[src/rtl/mem_stage_pkg.sv]
// Shared pipeline definitions: load/store size encodings and the memory-stage FSM states.
package mem_stage_pkg;

    localparam logic [2:0] F3_B  = 3'b000;
    localparam logic [2:0] F3_H  = 3'b001;
    localparam logic [2:0] F3_W  = 3'b010;
    localparam logic [2:0] F3_BU = 3'b100;
    localparam logic [2:0] F3_HU = 3'b101;

    typedef enum logic [1:0] {
        ST_IDLE = 2'b00,
        ST_REQ  = 2'b01,
        ST_RESP = 2'b10
    } mem_state_e;

    // Halfword accesses need an even address, word accesses a 4-byte aligned one.
    function automatic logic is_misaligned(input logic [2:0] funct3, input logic [1:0] offset);
        logic mis;
        case (funct3)
            F3_W:         mis = (offset != 2'b00);
            F3_H, F3_HU:  mis = offset[0];
            default:      mis = 1'b0;
        endcase
        return mis;
    endfunction

endpackage

[src/rtl/mem_stage_load_align.sv]
// Extracts the addressed byte/halfword from a read word and sign/zero-extends it.
module load_align
    import mem_stage_pkg::*;
(
    input  logic [31:0] rdata_i,
    input  logic [1:0]  offset_i,
    input  logic [2:0]  funct3_i,
    output logic [31:0] data_o
);

    logic [7:0]  byte_s;
    logic [15:0] half_s;

    // Lane select followed by extension
    always_comb begin
        byte_s = rdata_i[{offset_i, 3'b000} +: 8];
        half_s = offset_i[1] ? rdata_i[31:16] : rdata_i[15:0];
        case (funct3_i)
            F3_B:    data_o = {{24{byte_s[7]}}, byte_s};
            F3_BU:   data_o = {24'h000000, byte_s};
            F3_H:    data_o = {{16{half_s[15]}}, half_s};
            F3_HU:   data_o = {16'h0000, half_s};
            default: data_o = rdata_i;
        endcase
    end

endmodule

[src/rtl/mem_stage.sv]
// Memory-access pipeline stage: issues req/gnt/rvalid bus transactions for loads/stores,
// stalls upstream while one is outstanding, and registers the writeback payload.
module mem_stage
    import mem_stage_pkg::*;
#(
    parameter int MAX_WAIT = 255
) (
    input  logic        clk,
    input  logic        reset,
    input  logic [31:0] mem_alu_result,
    input  logic [31:0] mem_rs2_val,
    input  logic [4:0]  mem_rd,
    input  logic [2:0]  mem_funct3,
    input  logic        mem_mem_read,
    input  logic        mem_mem_write,
    input  logic        mem_reg_write,
    input  logic        mem_mem_to_reg,
    output logic        dmem_req,
    output logic        dmem_we,
    output logic [31:0] dmem_addr,
    output logic [31:0] dmem_wdata,
    output logic [3:0]  dmem_wstrb,
    input  logic        dmem_gnt,
    input  logic        dmem_rvalid,
    input  logic [31:0] dmem_rdata,
    output logic        mem_stall,
    output logic        wb_reg_write,
    output logic [4:0]  wb_rd,
    output logic [31:0] wb_data,
    output logic        mem_misalign,
    output logic        mem_bus_err
);

    localparam int CW = $clog2(MAX_WAIT + 1);

    mem_state_e  state_q, state_d;
    logic [CW-1:0] cnt_q, cnt_d;
    logic [4:0]  rd_q, rd_d;
    logic [2:0]  f3_q, f3_d;
    logic [31:0] addr_q, addr_d;
    logic [31:0] wdata_q, wdata_d;
    logic [3:0]  wstrb_q, wstrb_d;
    logic        we_q, we_d;
    logic        rw_q, rw_d;
    logic        m2r_q, m2r_d;
    logic        wb_reg_write_q, wb_reg_write_d;
    logic [4:0]  wb_rd_q, wb_rd_d;
    logic [31:0] wb_data_q, wb_data_d;
    logic        misalign_q, misalign_d;
    logic        bus_err_q, bus_err_d;

    logic        is_load_s, is_store_s, mem_op_s, misalign_s, timeout_s;
    logic [31:0] st_wdata_s;
    logic [3:0]  st_wstrb_s;
    logic [31:0] load_data_s;

    load_align u_load_align (
        .rdata_i  (dmem_rdata),
        .offset_i (addr_q[1:0]),
        .funct3_i (f3_q),
        .data_o   (load_data_s)
    );

    // Store lane replication and byte enables from the current EX/MEM address
    always_comb begin
        st_wdata_s = mem_rs2_val;
        st_wstrb_s = 4'b1111;
        case (mem_funct3)
            F3_B: begin
                st_wdata_s = {4{mem_rs2_val[7:0]}};
                st_wstrb_s = 4'b0001 << mem_alu_result[1:0];
            end
            F3_H: begin
                st_wdata_s = {2{mem_rs2_val[15:0]}};
                st_wstrb_s = mem_alu_result[1] ? 4'b1100 : 4'b0011;
            end
            default: begin
                st_wdata_s = mem_rs2_val;
                st_wstrb_s = 4'b1111;
            end
        endcase
    end

    // A read+write combination is serviced as a load only
    assign is_load_s  = mem_mem_read;
    assign is_store_s = mem_mem_write & ~mem_mem_read;
    assign mem_op_s   = is_load_s | is_store_s;
    assign misalign_s = mem_op_s & is_misaligned(mem_funct3, mem_alu_result[1:0]);
    assign timeout_s  = (state_q != ST_IDLE) && (cnt_q == CW'(MAX_WAIT));

    // FSM next state, bus drive, stall and writeback payload
    always_comb begin
        state_d        = state_q;
        cnt_d          = cnt_q;
        rd_d           = rd_q;
        f3_d           = f3_q;
        addr_d         = addr_q;
        wdata_d        = wdata_q;
        wstrb_d        = wstrb_q;
        we_d           = we_q;
        rw_d           = rw_q;
        m2r_d          = m2r_q;
        dmem_req       = 1'b0;
        dmem_we        = we_q;
        dmem_addr      = {addr_q[31:2], 2'b00};
        dmem_wdata     = wdata_q;
        dmem_wstrb     = wstrb_q;
        mem_stall      = 1'b0;
        wb_reg_write_d = 1'b0;
        wb_rd_d        = wb_rd_q;
        wb_data_d      = wb_data_q;
        misalign_d     = 1'b0;
        bus_err_d      = 1'b0;

        case (state_q)
            ST_IDLE: begin
                if (misalign_s) begin
                    misalign_d = 1'b1;
                end else if (mem_op_s) begin
                    dmem_req   = 1'b1;
                    dmem_we    = is_store_s;
                    dmem_addr  = {mem_alu_result[31:2], 2'b00};
                    dmem_wdata = st_wdata_s;
                    dmem_wstrb = is_store_s ? st_wstrb_s : 4'b0000;
                    rd_d       = mem_rd;
                    f3_d       = mem_funct3;
                    addr_d     = mem_alu_result;
                    wdata_d    = st_wdata_s;
                    wstrb_d    = is_store_s ? st_wstrb_s : 4'b0000;
                    we_d       = is_store_s;
                    rw_d       = mem_reg_write;
                    m2r_d      = mem_mem_to_reg;
                    if (!dmem_gnt) begin
                        state_d   = ST_REQ;
                        mem_stall = 1'b1;
                    end else if (is_load_s) begin
                        state_d   = ST_RESP;
                        mem_stall = 1'b1;
                    end else begin
                        state_d   = ST_IDLE;
                    end
                end else begin
                    wb_reg_write_d = mem_reg_write & (mem_rd != 5'd0);
                    wb_rd_d        = mem_rd;
                    wb_data_d      = mem_alu_result;
                end
            end
            ST_REQ: begin
                cnt_d = cnt_q + CW'(1);
                if (timeout_s) begin
                    state_d   = ST_IDLE;
                    bus_err_d = 1'b1;
                end else begin
                    dmem_req  = 1'b1;
                    mem_stall = 1'b1;
                    if (dmem_gnt && we_q) begin
                        state_d   = ST_IDLE;
                        mem_stall = 1'b0;
                    end else if (dmem_gnt) begin
                        state_d = ST_RESP;
                    end else begin
                        state_d = ST_REQ;
                    end
                end
            end
            ST_RESP: begin
                cnt_d = cnt_q + CW'(1);
                if (timeout_s) begin
                    state_d   = ST_IDLE;
                    bus_err_d = 1'b1;
                end else if (dmem_rvalid) begin
                    state_d        = ST_IDLE;
                    wb_reg_write_d = rw_q & (rd_q != 5'd0);
                    wb_rd_d        = rd_q;
                    wb_data_d      = m2r_q ? load_data_s : addr_q;
                end else begin
                    mem_stall = 1'b1;
                end
            end
            default: begin
                state_d = ST_IDLE;
            end
        endcase

        if (state_d == ST_IDLE) begin
            cnt_d = {CW{1'b0}};
        end else begin
            cnt_d = cnt_d;
        end
    end

    // State, transaction latches and writeback register
    always_ff @(posedge clk or posedge reset) begin
        if (reset) begin
            state_q        <= ST_IDLE;
            cnt_q          <= {CW{1'b0}};
            rd_q           <= 5'd0;
            f3_q           <= 3'd0;
            addr_q         <= 32'd0;
            wdata_q        <= 32'd0;
            wstrb_q        <= 4'd0;
            we_q           <= 1'b0;
            rw_q           <= 1'b0;
            m2r_q          <= 1'b0;
            wb_reg_write_q <= 1'b0;
            wb_rd_q        <= 5'd0;
            wb_data_q      <= 32'd0;
            misalign_q     <= 1'b0;
            bus_err_q      <= 1'b0;
        end else begin
            state_q        <= state_d;
            cnt_q          <= cnt_d;
            rd_q           <= rd_d;
            f3_q           <= f3_d;
            addr_q         <= addr_d;
            wdata_q        <= wdata_d;
            wstrb_q        <= wstrb_d;
            we_q           <= we_d;
            rw_q           <= rw_d;
            m2r_q          <= m2r_d;
            wb_reg_write_q <= wb_reg_write_d;
            wb_rd_q        <= wb_rd_d;
            wb_data_q      <= wb_data_d;
            misalign_q     <= misalign_d;
            bus_err_q      <= bus_err_d;
        end
    end

    assign wb_reg_write = wb_reg_write_q;
    assign wb_rd        = wb_rd_q;
    assign wb_data      = wb_data_q;
    assign mem_misalign = misalign_q;
    assign mem_bus_err  = bus_err_q;

endmodule

[config.mk]
export PLATFORM = ihp-sg13g2
export DESIGN_NAME = mem_stage
export DESIGN_NICKNAME = d
export VERILOG_FILES = /design/src/rtl/mem_stage_pkg.sv /design/src/rtl/mem_stage_load_align.sv /design/src/rtl/mem_stage.sv
export SDC_FILE = /design/constraint.sdc
export NUM_CORES = 1
export LEC_CHECK = 0
export BUFFER_PORTS_ARGS = -buffer_cell sg13g2_buf_2
export CORE_MARGIN = 25
export CORE_UTILIZATION = 25
export CTS_BUF_LIST = sg13g2_buf_8
export DETAILED_ROUTE_END_ITERATION = 16
export HOLD_SLACK_MARGIN = 0.15
export SETUP_SLACK_MARGIN = 0.2
export SYNTH_ARGS = -nofsm -noshare
export SYNTH_HDL_FRONTEND = slang
export SYNTH_HIERARCHICAL = 1
export SYNTH_SLANG_ARGS = --single-unit
[constraint.sdc]
create_clock -name clk -period 5.04 [get_ports clk]
set_clock_uncertainty 0.15 [all_clocks]
set_input_delay 1.008 -clock clk [delete_from_list [all_inputs] [get_ports clk]]
set_output_delay 1.008 -clock clk [all_outputs]
set_load 0.02 [all_outputs]
==> results of run 1 <==
-- timing repair --
action | in CTS | in global routing
hold buffers | 37 | 0
gates resized for setup | 0 | 0
hold endpoints to repair | 37 | 0
-- worst max-delay path, stage by stage --
cell	delay (ns)
buf_2	0.09
nor2b_2	0.10
a221oi_1	0.17
nand2_1	0.21
buf_2	0.17
buf_1	0.18
buf_1	0.21
mux2_1	0.20
buf_2	0.11
-- sequential cells by signal (all words and copies together), names as in the netlist --
register and flops:
wstrb_q 4, rw_q 1, addr_q 32, f3_q 3
we_q 1, cnt_q 8, state_q 2, wb_reg_write 1
wb_rd 5, m2r_q 1, mem_misalign 1, rd_q 5
mem_bus_err 1, wdata_q 32, wb_data 32
-- routing by layer --
metal	up-vias	global-route usage (%)
Metal1	3446	-
Metal4	0	0
Metal3	83	10.7
Metal5	-	0
Metal2	3020	14.3
-- cells in the mapped netlist (all sizes together) --
master  count  area (um2)
dfrbpq    129        6320
nand2     129         936
o21ai     123        1120
mux2       77        1400
buf        61         811
nand3      53         481
nand2b     51         463
inv        37         201
nor2       29         210
nor2b      23         227
a21oi      17         154
a221oi      9         131
a21o        8         103
nand3b      8         102
and2        6        54.4
a22oi       5        54.2
nor3        5        59.9
xor2        5        72.6
or2         3        27.2
xnor2       3        43.5
and4        2        29.0
mux4        2        76.2
nand4       2        21.8
nor4        2        21.8
or3         1        12.7
tielo       1        7.26
-- logic make-up after synthesis --
logic type	count (synthesis)	synth area share (%)
muxes	79	11.2
other	1	0.0553
buffers and inverters	98	7.71
AOI/OAI and AO/OA	162	11.9
DFF	129	48.1
and+or+nand+nor	314	20.1
xor gates and xnor gates	8	0.884
-- area by class of cell --
type | count | area, um2
Fill cell | 3480 | 35100
Timing Repair Buffer | 350 | 3280
Clock inverter | 1 | 5.44
Multi-Input combinational cell | 563 | 5790
Clock buffer | 49 | 1160
Tie cell | 2 | 14.5
Inverter | 37 | 201
Sequential cell | 129 | 6320
-- power by group through the flow --
| stage | Clock (uW) | Combinational [uW] | Sequential, uW |
|---|---|---|---|
| after floorplan | 0 | 1160 | 2220 |
| after global placement | 0 | 1770 | 2180 |
| after detailed placement | 0 | 1790 | 2180 |
| after CTS | 1080 | 1960 | 2170 |
| after global routing | 1140 | 2120 | 2200 |
| final | 1070 | 1940 | 2160 |
-- cells in the final DEF, fill, tap and decap left out, types with 37 or more instances in the layout --
| cell type | n |
|---|---|
| buf_2 | 221 |
| nand2_1 | 129 |
| dfrbpq_1 | 129 |
| o21ai_1 | 123 |
| buf_1 | 92 |
| mux2_1 | 77 |
| nand3_1 | 53 |
| nand2b_1 | 51 |
| buf_8 | 49 |
| inv_1 | 38 |
| dlygate4sd3_1 | 37 |
-- worst max path at each step --
stage | slack (ns) | to
2_1_floorplan | 1.47 | addr_q[0]
3_3_place_gp | 1.47 | dmem_addr[24]
3_5_place_dp | 1.42 | dmem_addr[17]
4_1_cts | 1.40 | dmem_addr[17]
5_1_grt | 1.26 | dmem_addr[17]
6_report | 1.42 | dmem_addr[17]
-- metrics by stage --
step                      power [uW]  area [um2]  cells  setup WS (ns)  utilization [%]
after floorplan                 3370       13100    792           1.47                -
after global placement          3950       15000   1044           1.47             28.9
after detailed placement        3970       15000   1044           1.42             28.9
after CTS                       5210       16800   1131           1.40             32.4
after global routing            5460       16800   1131           1.26             32.4
final                           5170       16800   1131           1.42             32.4
==> metrics.md, run 1 <==
| Metric | Value |
|---|---|
| Status | `finished with violations` |
| Failing checks | `max-fanout violations` |
| Synth Area per Inst | `16.6 um2` |
| R2r setup slk | `2.88 ns` |
| Setup TNS Final | `0 ns` |
| WS Path Type | `primary input to primary output` |
| CP Capture Type | `primary output` |
| RSZ-0062 raised after global routing | `no` |
| Diode count | `0` |
| Top-Level Pins | `223` |
| Total Routing Usage GR | `6.16%` |
| Total of max-cap violations | `0` |
| Metal4 WL | `535 um` |
| Wire length on Metal3 | `17,700 um` |
| Synth Instances | `791` |
| Die Height | `279 um` |
| Global-route wire length before repair | `53,200 um` |
| Hold Worst Slack | `0.145 ns` |
| Avg WL per Cell | `32.7 um` |
| Via Count | `6,549` |
| Post CTS Setup Buffer Count | `0` |
| Clock power share | `20.7%` |
| Via density | `5.79` |
| Worst R2R End | `wb_data[15]` |
| Metal2 WL | `18,800 um` |
| Skew-Pair Late Insertion Delay | `0.30 ns` |
| Initial antenna violation count | `0` |
| Final hold vios | `0` |
| Maximum number of pins on one net before global-route repair | `17` |
| Well Taps | `0` |
| Reg2reg start | `cnt_q[4]` |
| Post-Synthesis Cell Area | `13,100 um2` |
| Yosys warns | `4` |
| GRT overflow | `0` |
| Crit path launch type | `primary input` |
| CTS max path bufs | `3` |
| Core Area | `51,800 um2` |
| TritonCTS clock tree | `built` |
| Maximum level of the CTS H-tree | `5` |
| Clk sink count | `129` |
| Initial Utilization | `25.3%` |
| Hold path depth | `2` |
| Required time of the critical path | `3.88 ns` |
| Max-fanout violation count | `1` |
| Starting DRT DRC Count | `329` |
| CTS buffer count | `49` |
| Hpwl dp | `30,300 um` |
| Critical-path maximum fanout | `7` |
| Routed Antenna Nets | `0` |
| Root Driver | `buf_8` |
| Net Sw Frac | `30.2%` |
| Final worst path period share | `71.8%` |
| Tmin final | `3.62 ns` |
| Psw | `1560 uW` |
| Leakage power | `2.29 uW` |
| Placer congestion estimate | `0.589` |
| DR pass1 iterations | `4` |
| Die ar. | `77,900 um2` |
| Share of layout cells above drive strength 1 | `24.6%` |
| Slew HR | `84.2%` |
| Final net count | `1,244` |
| Hold endpoint | `wb_data[4]` |
| Max VDD drop | `14.3 mV` |
| Vias in the first global route | `6,966` |
| Peak Freq | `276 MHz` |
| Remaining DRCs | `0` |
| Clock-pin slew on the worst setup and hold paths | `0.02 ns` |
| Internal | `3610 uW` |
| Final slew viol count | `0` |
| Sequential share of the synthesized area | `48.1%` |
| Critical Path AT | `2.46 ns` |
| Die width | `279 um` |
| Hold Path Origin | `wb_data[4]` |
| FF+latch count, synth | `129` |
| Yosys cell types | `33` |
| Area Overhead vs Synth | `27.7%` |
| Max Used Layer | `Metal4` |
| Type of the most critical hold path | `flip-flop to flip-flop` |
| # rows | `60` |
| Worst R2R Path Depth | `9` |
| Seq pwr share | `41.8%` |
| Crit path from | `mem_alu_result[0]` |
| Buffers added on ports | `220` |
| Final setup viols | `0` |
| Worst Tran Pin Value | `0.397 ns` |
| Comb power frac | `37.4%` |
| Pwr dens | `308 nW/um2` |
| Detailed Route WL | `37,000 um` |
Power figures use the tool's default switching activity.
==> run 2: changes to the inputs <==
==> constraint.sdc (replaced) <==
create_clock -name clk -period 3.7 [get_ports clk]
set_clock_uncertainty 0.15 [all_clocks]
set_input_delay 0.74 -clock clk [delete_from_list [all_inputs] [get_ports clk]]
set_output_delay 0.74 -clock clk [all_outputs]
set_load 0.02 [all_outputs]
==> metrics.md, run 2 (synthesis gave the netlist of run 1 again) <==
| Metric | Value |
|---|---|
| DR pass1 iterations | `4 (unchanged)` |
| Post-cts gate resize count | `0 (unchanged)` |
| Root Driver | `buf_8` |
| Critical Path AT | `2.30 ns (-0.16 ns)` |
| Placer congestion estimate | `0.582 (-1.2%)` |
| Initial Utilization | `25.3% (unchanged)` |
| Final worst path period share | `86.2%` |
| Detailed Route WL | `37,300 um (+0.59%)` |
| Die ar. | `77,900 um2 (unchanged)` |
| Routed Antenna Nets | `0 (unchanged)` |
| Setup TNS Final | `0 ns (unchanged)` |
| Final setup viols | `0 (unchanged)` |
| Type of the most critical hold path | `flip-flop to flip-flop` |
| Buffers added on ports | `220 (unchanged)` |
| Failing checks | `max-fanout violations` |
| Tmin final | `3.19 ns` |
| Remaining DRCs | `0 (unchanged)` |
| Seq pwr share | `41.8% (about the same)` |
| Via density | `5.85 (+0.97%)` |
| CP Capture Type | `primary output` |
| Crit path from | `mem_alu_result[0]` |
| Die Height | `279 um (unchanged)` |
| Final hold vios | `0 (unchanged)` |
| Crit path launch type | `primary input` |
| Most common cell after layout, fill and taps aside | `buf_2` |
| Worst Tran Pin Value | `0.454 ns (+0.0573 ns)` |
| Total of max-cap violations | `0 (unchanged)` |
| Hold Worst Slack | `0.144 ns (-0.000317 ns)` |
| Maximum number of pins on one net before global-route repair | `17 (unchanged)` |
| Fillcell total | `3,484 (+0.11%)` |
| Reg2reg start | `state_q[1]` |
| Most frequent cells in the layout | `buf_2 (227), nand2_1 (129), dfrbpq_1 (129)` |
| Clock-pin slew on the worst setup and hold paths | `0.03 ns (about the same)` |
| Non-filler cells, final | `1,130 (-0.088%)` |
| Peak Freq | `314 MHz` |
| Skew-Pair Late Insertion Delay | `0.30 ns (about the same)` |
| Max VDD drop | `3.69 mV (-74%)` |
| Psw | `2130 uW (+37%)` |
| Diode count | `0 (unchanged)` |
| # rows | `60 (unchanged)` |
| CTS max path bufs | `3 (unchanged)` |
| Post-DP Area | `15,000 um2 (about the same)` |
| GRT overflow | `0 (unchanged)` |
| Top-Level Pins | `223 (unchanged)` |
| Comb power frac | `37.5% (about the same)` |
| Leakage power | `2.28 uW (-0.16%)` |
| Required time of the critical path | `2.81 ns (-1.07 ns)` |
| Clock power share | `20.7% (about the same)` |
| Max-fanout violation count | `1 (unchanged)` |
| Pwr dens | `420 nW/um2 (+36%)` |
| Vias in the first global route | `7,096 (+1.9%)` |
| Maximum level of the CTS H-tree | `5 (unchanged)` |
| Via Count | `6,607 (+0.89%)` |
| Total Routing Usage GR | `6.23% (+0.065 points)` |
| Hold Path Origin | `wdata_q[22]` |
| TritonCTS clock tree | `built` |
| Internal | `4920 uW (+36%)` |
| Dpl cells | `1,043 (-0.096%)` |
| Final net count | `1,243 (-0.080%)` |
| Hpwl dp | `30,500 um (+0.46%)` |
| Final slew viol count | `0 (unchanged)` |
| Slew HR | `81.9% (-2.3 points)` |
| Post CTS Setup Buffer Count | `0 (unchanged)` |
| RSZ-0062 raised after global routing | `no` |
| Core Area | `51,800 um2 (unchanged)` |
| Avg WL per Cell | `33.0 um (+0.68%)` |
| Global-route wire length before repair | `53,800 um (+1.1%)` |
| Clk sink count | `129 (unchanged)` |
| Starting DRT DRC Count | `309 (-6.1%)` |
| WS Path Type | `primary input to primary output` |
| Initial antenna violation count | `0 (unchanged)` |
| Critical-path maximum fanout | `8 (+1)` |
| Hold-fix buffers at CTS | `37 (unchanged)` |
| Finished Cell Area | `16,800 um2 (about the same)` |
| Die width | `279 um (unchanged)` |
| Share of layout cells above drive strength 1 | `25.1% (+0.55 points)` |
| Net Sw Frac | `30.2% (+0.076 points)` |
| Well Taps | `0 (unchanged)` |
| Area Overhead vs Synth | `27.7% (about the same)` |
| Status | `finished with violations` |
| CTS buffer count | `49 (unchanged)` |
## run 2: changes by cell type in the layout (fill, tap and decap cells not counted), sizes merged
| cell | before | now |
|---|---|---|
| buf | 362 | 361 |
## run 2: area by class of cell
type | instances | area (um2) | share of cell area, %
Clock buffer | 49 | 1160 | 6.89
Sequential cell | 129 | 6320 | 37.7
Tie cell | 2 | 14.5 | 0.0866
Inverter | 37 | 201 | 1.20
Clock inverter | 1 | 5.44 | 0.0325
Timing Repair Buffer | 349 | 3280 | 19.6
Multi-Input combinational cell | 563 | 5790 | 34.5
## run 2: path summary, 6_finish.rpt
kind | slack, ns | to | cells after the start
setup / recovery | 0.51 | dmem_addr[28] | 9
min in group asynchronous | 0.65 | cnt_q[1] | 2
hold / removal | 0.14 | wdata_q[22] | 2
setup reg to reg | 1.65 | wb_data[8] | 9
max in group asynchronous | 1.93 | addr_q[2] | 6
hold reg to reg | 0.14 | wdata_q[22] | 2
## run 2: power groups by stage
stage / clock [uW] / sequential (uW) / combinational [uW]
6_report: 1460 / 2950 / 2650
4_1_cts: 1480 / 2950 / 2670
5_1_grt: 1560 / 3000 / 2900
2_1_floorplan: 0 / 3020 / 1580
3_3_place_gp: 0 / 2970 / 2410
3_5_place_dp: 0 / 2970 / 2440
## run 2: metal layers
| layer | vias to the layer above | global-route usage [%] | wire (um) |
|---|---|---|---|
| Metal1 | 3454 | - | - |
| Metal2 | 3068 | 14.5 | 19100 |
| Metal3 | 85 | 10.7 | 17800 |
| Metal4 | 0 | 0 | 426 |
| Metal5 | - | 0 | 0 |
## run 2: critical path: stages
cell and delay (ns):
buf_2 0.10, nor2b_2 0.10, a221oi_1 0.20, nand2_1 0.24
buf_2 0.17, buf_1 0.20, buf_1 0.24, mux2_1 0.20
buf_2 0.11
## run 2: metrics by stage
step           setup slack (ns)  utilization [%]  total power [uW]
3_5_place_dp              0.462             29.0              5410
6_report                  0.511             32.4              7050
5_1_grt                   0.317             32.4              7450
4_1_cts                   0.452             32.4              7100
3_3_place_gp              0.740             28.9              5380
2_1_floorplan             0.396                -              4600
==> run 3: changes to the inputs <==
--- a/config.mk
+++ b/config.mk
@@ -6,7 +6,7 @@
 export NUM_CORES = 1
 export LEC_CHECK = 0
 export BUFFER_PORTS_ARGS = -buffer_cell sg13g2_buf_2
-export CORE_MARGIN = 25
+export CORE_MARGIN = 24
 export CORE_UTILIZATION = 25
 export CTS_BUF_LIST = sg13g2_buf_8
 export DETAILED_ROUTE_END_ITERATION = 16
@@ -14,5 +14,4 @@
 export SETUP_SLACK_MARGIN = 0.2
 export SYNTH_ARGS = -nofsm -noshare
 export SYNTH_HDL_FRONTEND = slang
-export SYNTH_HIERARCHICAL = 1
 export SYNTH_SLANG_ARGS = --single-unit
==> metrics.md, run 3 <==
| Metric | Value |
|---|---|
| Critical-path top delay cell | `nor2_1` |
| Via density | `6.23 (+6.6%)` |
| GRT overflow | `0 (unchanged)` |
| Metal2 WL | `19,400 um (+1.8%)` |
| Hpwl dp | `31,700 um (+4.0%)` |
| Detailed Route WL | `38,700 um (+3.9%)` |
| Root Driver | `buf_8` |
| Placer congestion estimate | `0.574 (-1.4%)` |
| TritonCTS clock tree | `built` |
| Clock power share | `21.9% (+1.2 points)` |
| RSZ-0062 raised after global routing | `no` |
| Internal | `4640 uW (-5.6%)` |
| Metal4 WL | `680 um (+60%)` |
| Skew-Pair Late Insertion Delay | `0.30 ns (about the same)` |
| Top_reg_cell synth | `dfrbpq_1` |
| Diode count | `0 (unchanged)` |
| Max VDD drop | `3.54 mV (-4.1%)` |
| Metal2 usage | `15.6% (+1.0 points)` |
| Net Sw Frac | `30.5% (+0.28 points)` |
| Initial Utilization | `25.6% (+0.24 points)` |
| Simple-gate share of the synthesized area | `15.4% (-4.7 points)` |
| Setup TNS Final | `0 ns (unchanged)` |
| Final setup viols | `0 (unchanged)` |
| Share of layout cells above drive strength 1 | `27.4% (+2.3 points)` |
| GR Metal3 Demand/Resource | `11.7% (+0.98 points)` |
| Top-Level Pins | `223 (unchanged)` |
| Sequential share of the synthesized area | `50.3% (+2.1 points)` |
| Maximum number of pins on one net before global-route repair | `17 (unchanged)` |
| DR pass1 iterations | `4 (unchanged)` |
| Failing checks | `max-fanout violations` |
| Layer with the highest usage | `Metal2` |
| CP Capture Type | `primary output` |
| XOR/XNOR Fraction of Synth Area | `0.924% (+0.039 points)` |
| Final hold vios | `0 (unchanged)` |
| Crit path launch type | `primary input` |
| Area Overhead vs Synth | `27.0%` |
| Avg WL per Cell | `37.1 um (+12%)` |
| Fillcell total | `3,258 (-6.5%)` |
| Synth Area per Inst | `17.2 um2 (+3.4%)` |
| Worst Tran Pin Value | `0.339 ns (-0.115 ns)` |
| Most frequent CP cell | `buf_2` |
| Post-synth top area share | `50.3% (+2.1 points)` |
| Slew HR | `86.5% (+4.6 points)` |
| Finished Cell Area | `16,000 um2 (-4.8%)` |
| Post-Synthesis Cell Area | `12,600 um2 (-4.3%)` |
| Synth top area cells | `dfrbpq_1 (50%), mux2_1 (8.5%), a21oi_1 (6.5%)` |
| Core Area | `49,100 um2 (-5.2%)` |
| WP buf/inv | `4 (-1)` |
| Synth Instances | `732 (-7.5%)` |
| Psw | `2040 uW (-4.4%)` |
| Crit path largest cell delay | `0.31 ns (+0.07 ns)` |
| Clock-pin slew on the worst setup and hold paths | `0.03 ns (about the same)` |
| Post-synth top area cell | `dfrbpq_1` |
| Crit path max-delay family | `buffers and inverters` |
| Total of max-cap violations | `0 (unchanged)` |
| Compound-Gate Fraction of Synth Area | `17.7% (+5.8 points)` |
| Via Count | `6,509 (-1.5%)` |
| Yosys warns | `1 (-3)` |
| Fin util | `32.5% (+0.13 points)` |
| Peak Freq | `329 MHz (+4.8%)` |
| Main combinational cell family by area after synthesis | `compound AO/OA/AOI/OAI gates` |
| Remaining DRCs | `0 (unchanged)` |
| CTS max path bufs | `3 (unchanged)` |
| Leakage power | `2.16 uW (-5.2%)` |
| Required time of the critical path | `2.81 ns (about the same)` |
| Final net count | `1,157 (-6.9%)` |
| Die ar. | `74,100 um2 (-4.9%)` |
| Yosys cell types | `36 (+9.1%)` |
| Post CTS Setup Buffer Count | `0 (unchanged)` |
| Top-count cell post-synth | `dfrbpq_1` |
| Final worst path period share | `82.2% (-3.9 points)` |
| Die Height | `272 um (-2.5%)` |
| Buffers added on ports | `220 (unchanged)` |
| Most common cell after layout, fill and taps aside | `buf_2` |
| CP cell instances | `buf_2, nand3b_1, nand3_1, nor2_1, buf_2, buf_1, mux2_1, buf_2` |
| Routed Antenna Nets | `0 (unchanged)` |
| Metal4 usage | `0.0818% (+0.082 points)` |
| Seq pwr share | `43.9% (+2.1 points)` |
| Comb power frac | `34.2% (-3.3 points)` |
| Most frequent cells in the layout | `buf_2 (227), dfrbpq_1 (129), a21oi_1 (90)` |
| List of most frequent post-synthesis cells | `dfrbpq_1 (129), a21oi_1 (90), o21ai_1 (72), mux2_1 (59), nor2b_1 (51)` |
| Clk sink count | `129 (unchanged)` |
| Die width | `272 um (-2.5%)` |
| Maximum level of the CTS H-tree | `5 (unchanged)` |
| Tmin final | `3.04 ns (-0.146 ns)` |
| Initial antenna violation count | `0 (unchanged)` |
| Wire length on Metal3 | `18,600 um (+4.7%)` |
| Critical-path maximum fanout | `8 (unchanged)` |
| Final slew viol count | `0 (unchanged)` |
| Total Routing Usage GR | `6.75% (+0.52 points)` |
| Post-DP Area | `14,700 um2 (-2.3%)` |
| Max-fanout violation count | `1 (unchanged)` |
| Vias in the first global route | `6,875 (-3.1%)` |
| Status | `finished with violations` |
| WS Path Type | `primary input to primary output` |
| Global-route wire length before repair | `54,900 um (+2.0%)` |
| Type of the most critical hold path | `flip-flop to flip-flop` |
| # rows | `58 (-3.3%)` |
| Pwr dens | `418 nW/um2 (-0.48%)` |
| CTS buffer count | `49 (unchanged)` |
| Starting DRT DRC Count | `402 (+30%)` |
| Post-synthesis mux area share | `9.73% (-1.5 points)` |
| FF+latch count, synth | `129 (unchanged)` |
| Critical Path AT | `2.15 ns (-0.15 ns)` |
| Well Taps | `0 (unchanged)` |
-- run 3: cell count changes after synthesis, moves of 18 or more --
cell and delta:
a21o_1 +29, nand3_1 -28, nand2b_1 -43, nor2b_1 +33
o21ai_1 -51, nand2_1 -83, a22oi_1 +18, a21oi_1 +73
mux2_1 -18
-- run 3: final cells by class --
type	instances	area [um2]	area share (%)
flip-flops and latches	129	6320	39.6
multi-input cells	516	5500	34.4
repair buffers	323	2840	17.8
clock buffers	49	1160	7.24
inverters	24	136	0.852
tie cells	2	14.5	0.0909
clock inverters	1	5.44	0.0341
-- run 3: routing by layer --
metal,vias to the layer above,share of wire [%]
Metal2,3124,50
Metal4,6,1.8
Metal3,107,48
Metal1,3272,-
Metal5,-,0.028
-- run 3: final timing paths --
| path | from | end | slack (ns) | depth (start not counted) |
|---|---|---|---|---|
| hold reg to reg | wb_data[0] | wb_data[0] | 0.14 | 2 |
| min in group asynchronous | reset | cnt_q[6] | 0.72 | 3 |
| setup reg to reg | state_q[0] | wb_data[30] | 1.85 | 9 |
| setup / recovery | mem_funct3[1] | dmem_addr[5] | 0.66 | 8 |
| hold / removal | wb_data[0] | wb_data[0] | 0.14 | 2 |
| max in group asynchronous | reset | addr_q[17] | 1.85 | 6 |
-- run 3: timing repair --
item,4_1_cts,5_1_grt
gates resized for setup,0,0
hold buffers,9,0
endpoints found under the hold margin,9,0
-- run 3: logic make-up after synthesis --
| kind of cell | after synthesis |
|---|---|
| other | 1 |
| XOR/XNOR | 8 |
| multiplexers | 63 |
| buffers and inverters | 86 |
| flip-flops | 129 |
| AO/OA/AOI/OAI | 224 |
| AND/OR/NAND/NOR | 221 |
-- run 3: power groups by stage --
stage | clock [uW] | sequential (uW) | combinational (uW)
floorplan | 0 | 2970 | 1360
global placement | 0 | 2940 | 2240
detailed placement | 0 | 2940 | 2250
CTS | 1490 | 2930 | 2320
global route | 1560 | 2970 | 2500
finish | 1470 | 2930 | 2290
-- run 3: tightest hold or removal path: cells and delay by family, from the launching register on --
kind | cells | cell delay (ns)
simple gates | 1 | 0.04
compound gates | 1 | 0.04
flops | 1 | 0.18
-- run 3: per-stage QoR --
stage | instances | worst slack [ns] | hold slack, ns | power [uW]
2_1_floorplan | 733 | 0.396 | 0.114 | 4330
3_3_place_gp | 985 | 0.747 | 0.126 | 5170
3_5_place_dp | 985 | 0.660 | 0.128 | 5200
4_1_cts | 1044 | 0.643 | 0.150 | 6740
5_1_grt | 1044 | 0.495 | 0.164 | 7040
6_report | 1044 | 0.657 | 0.143 | 6680
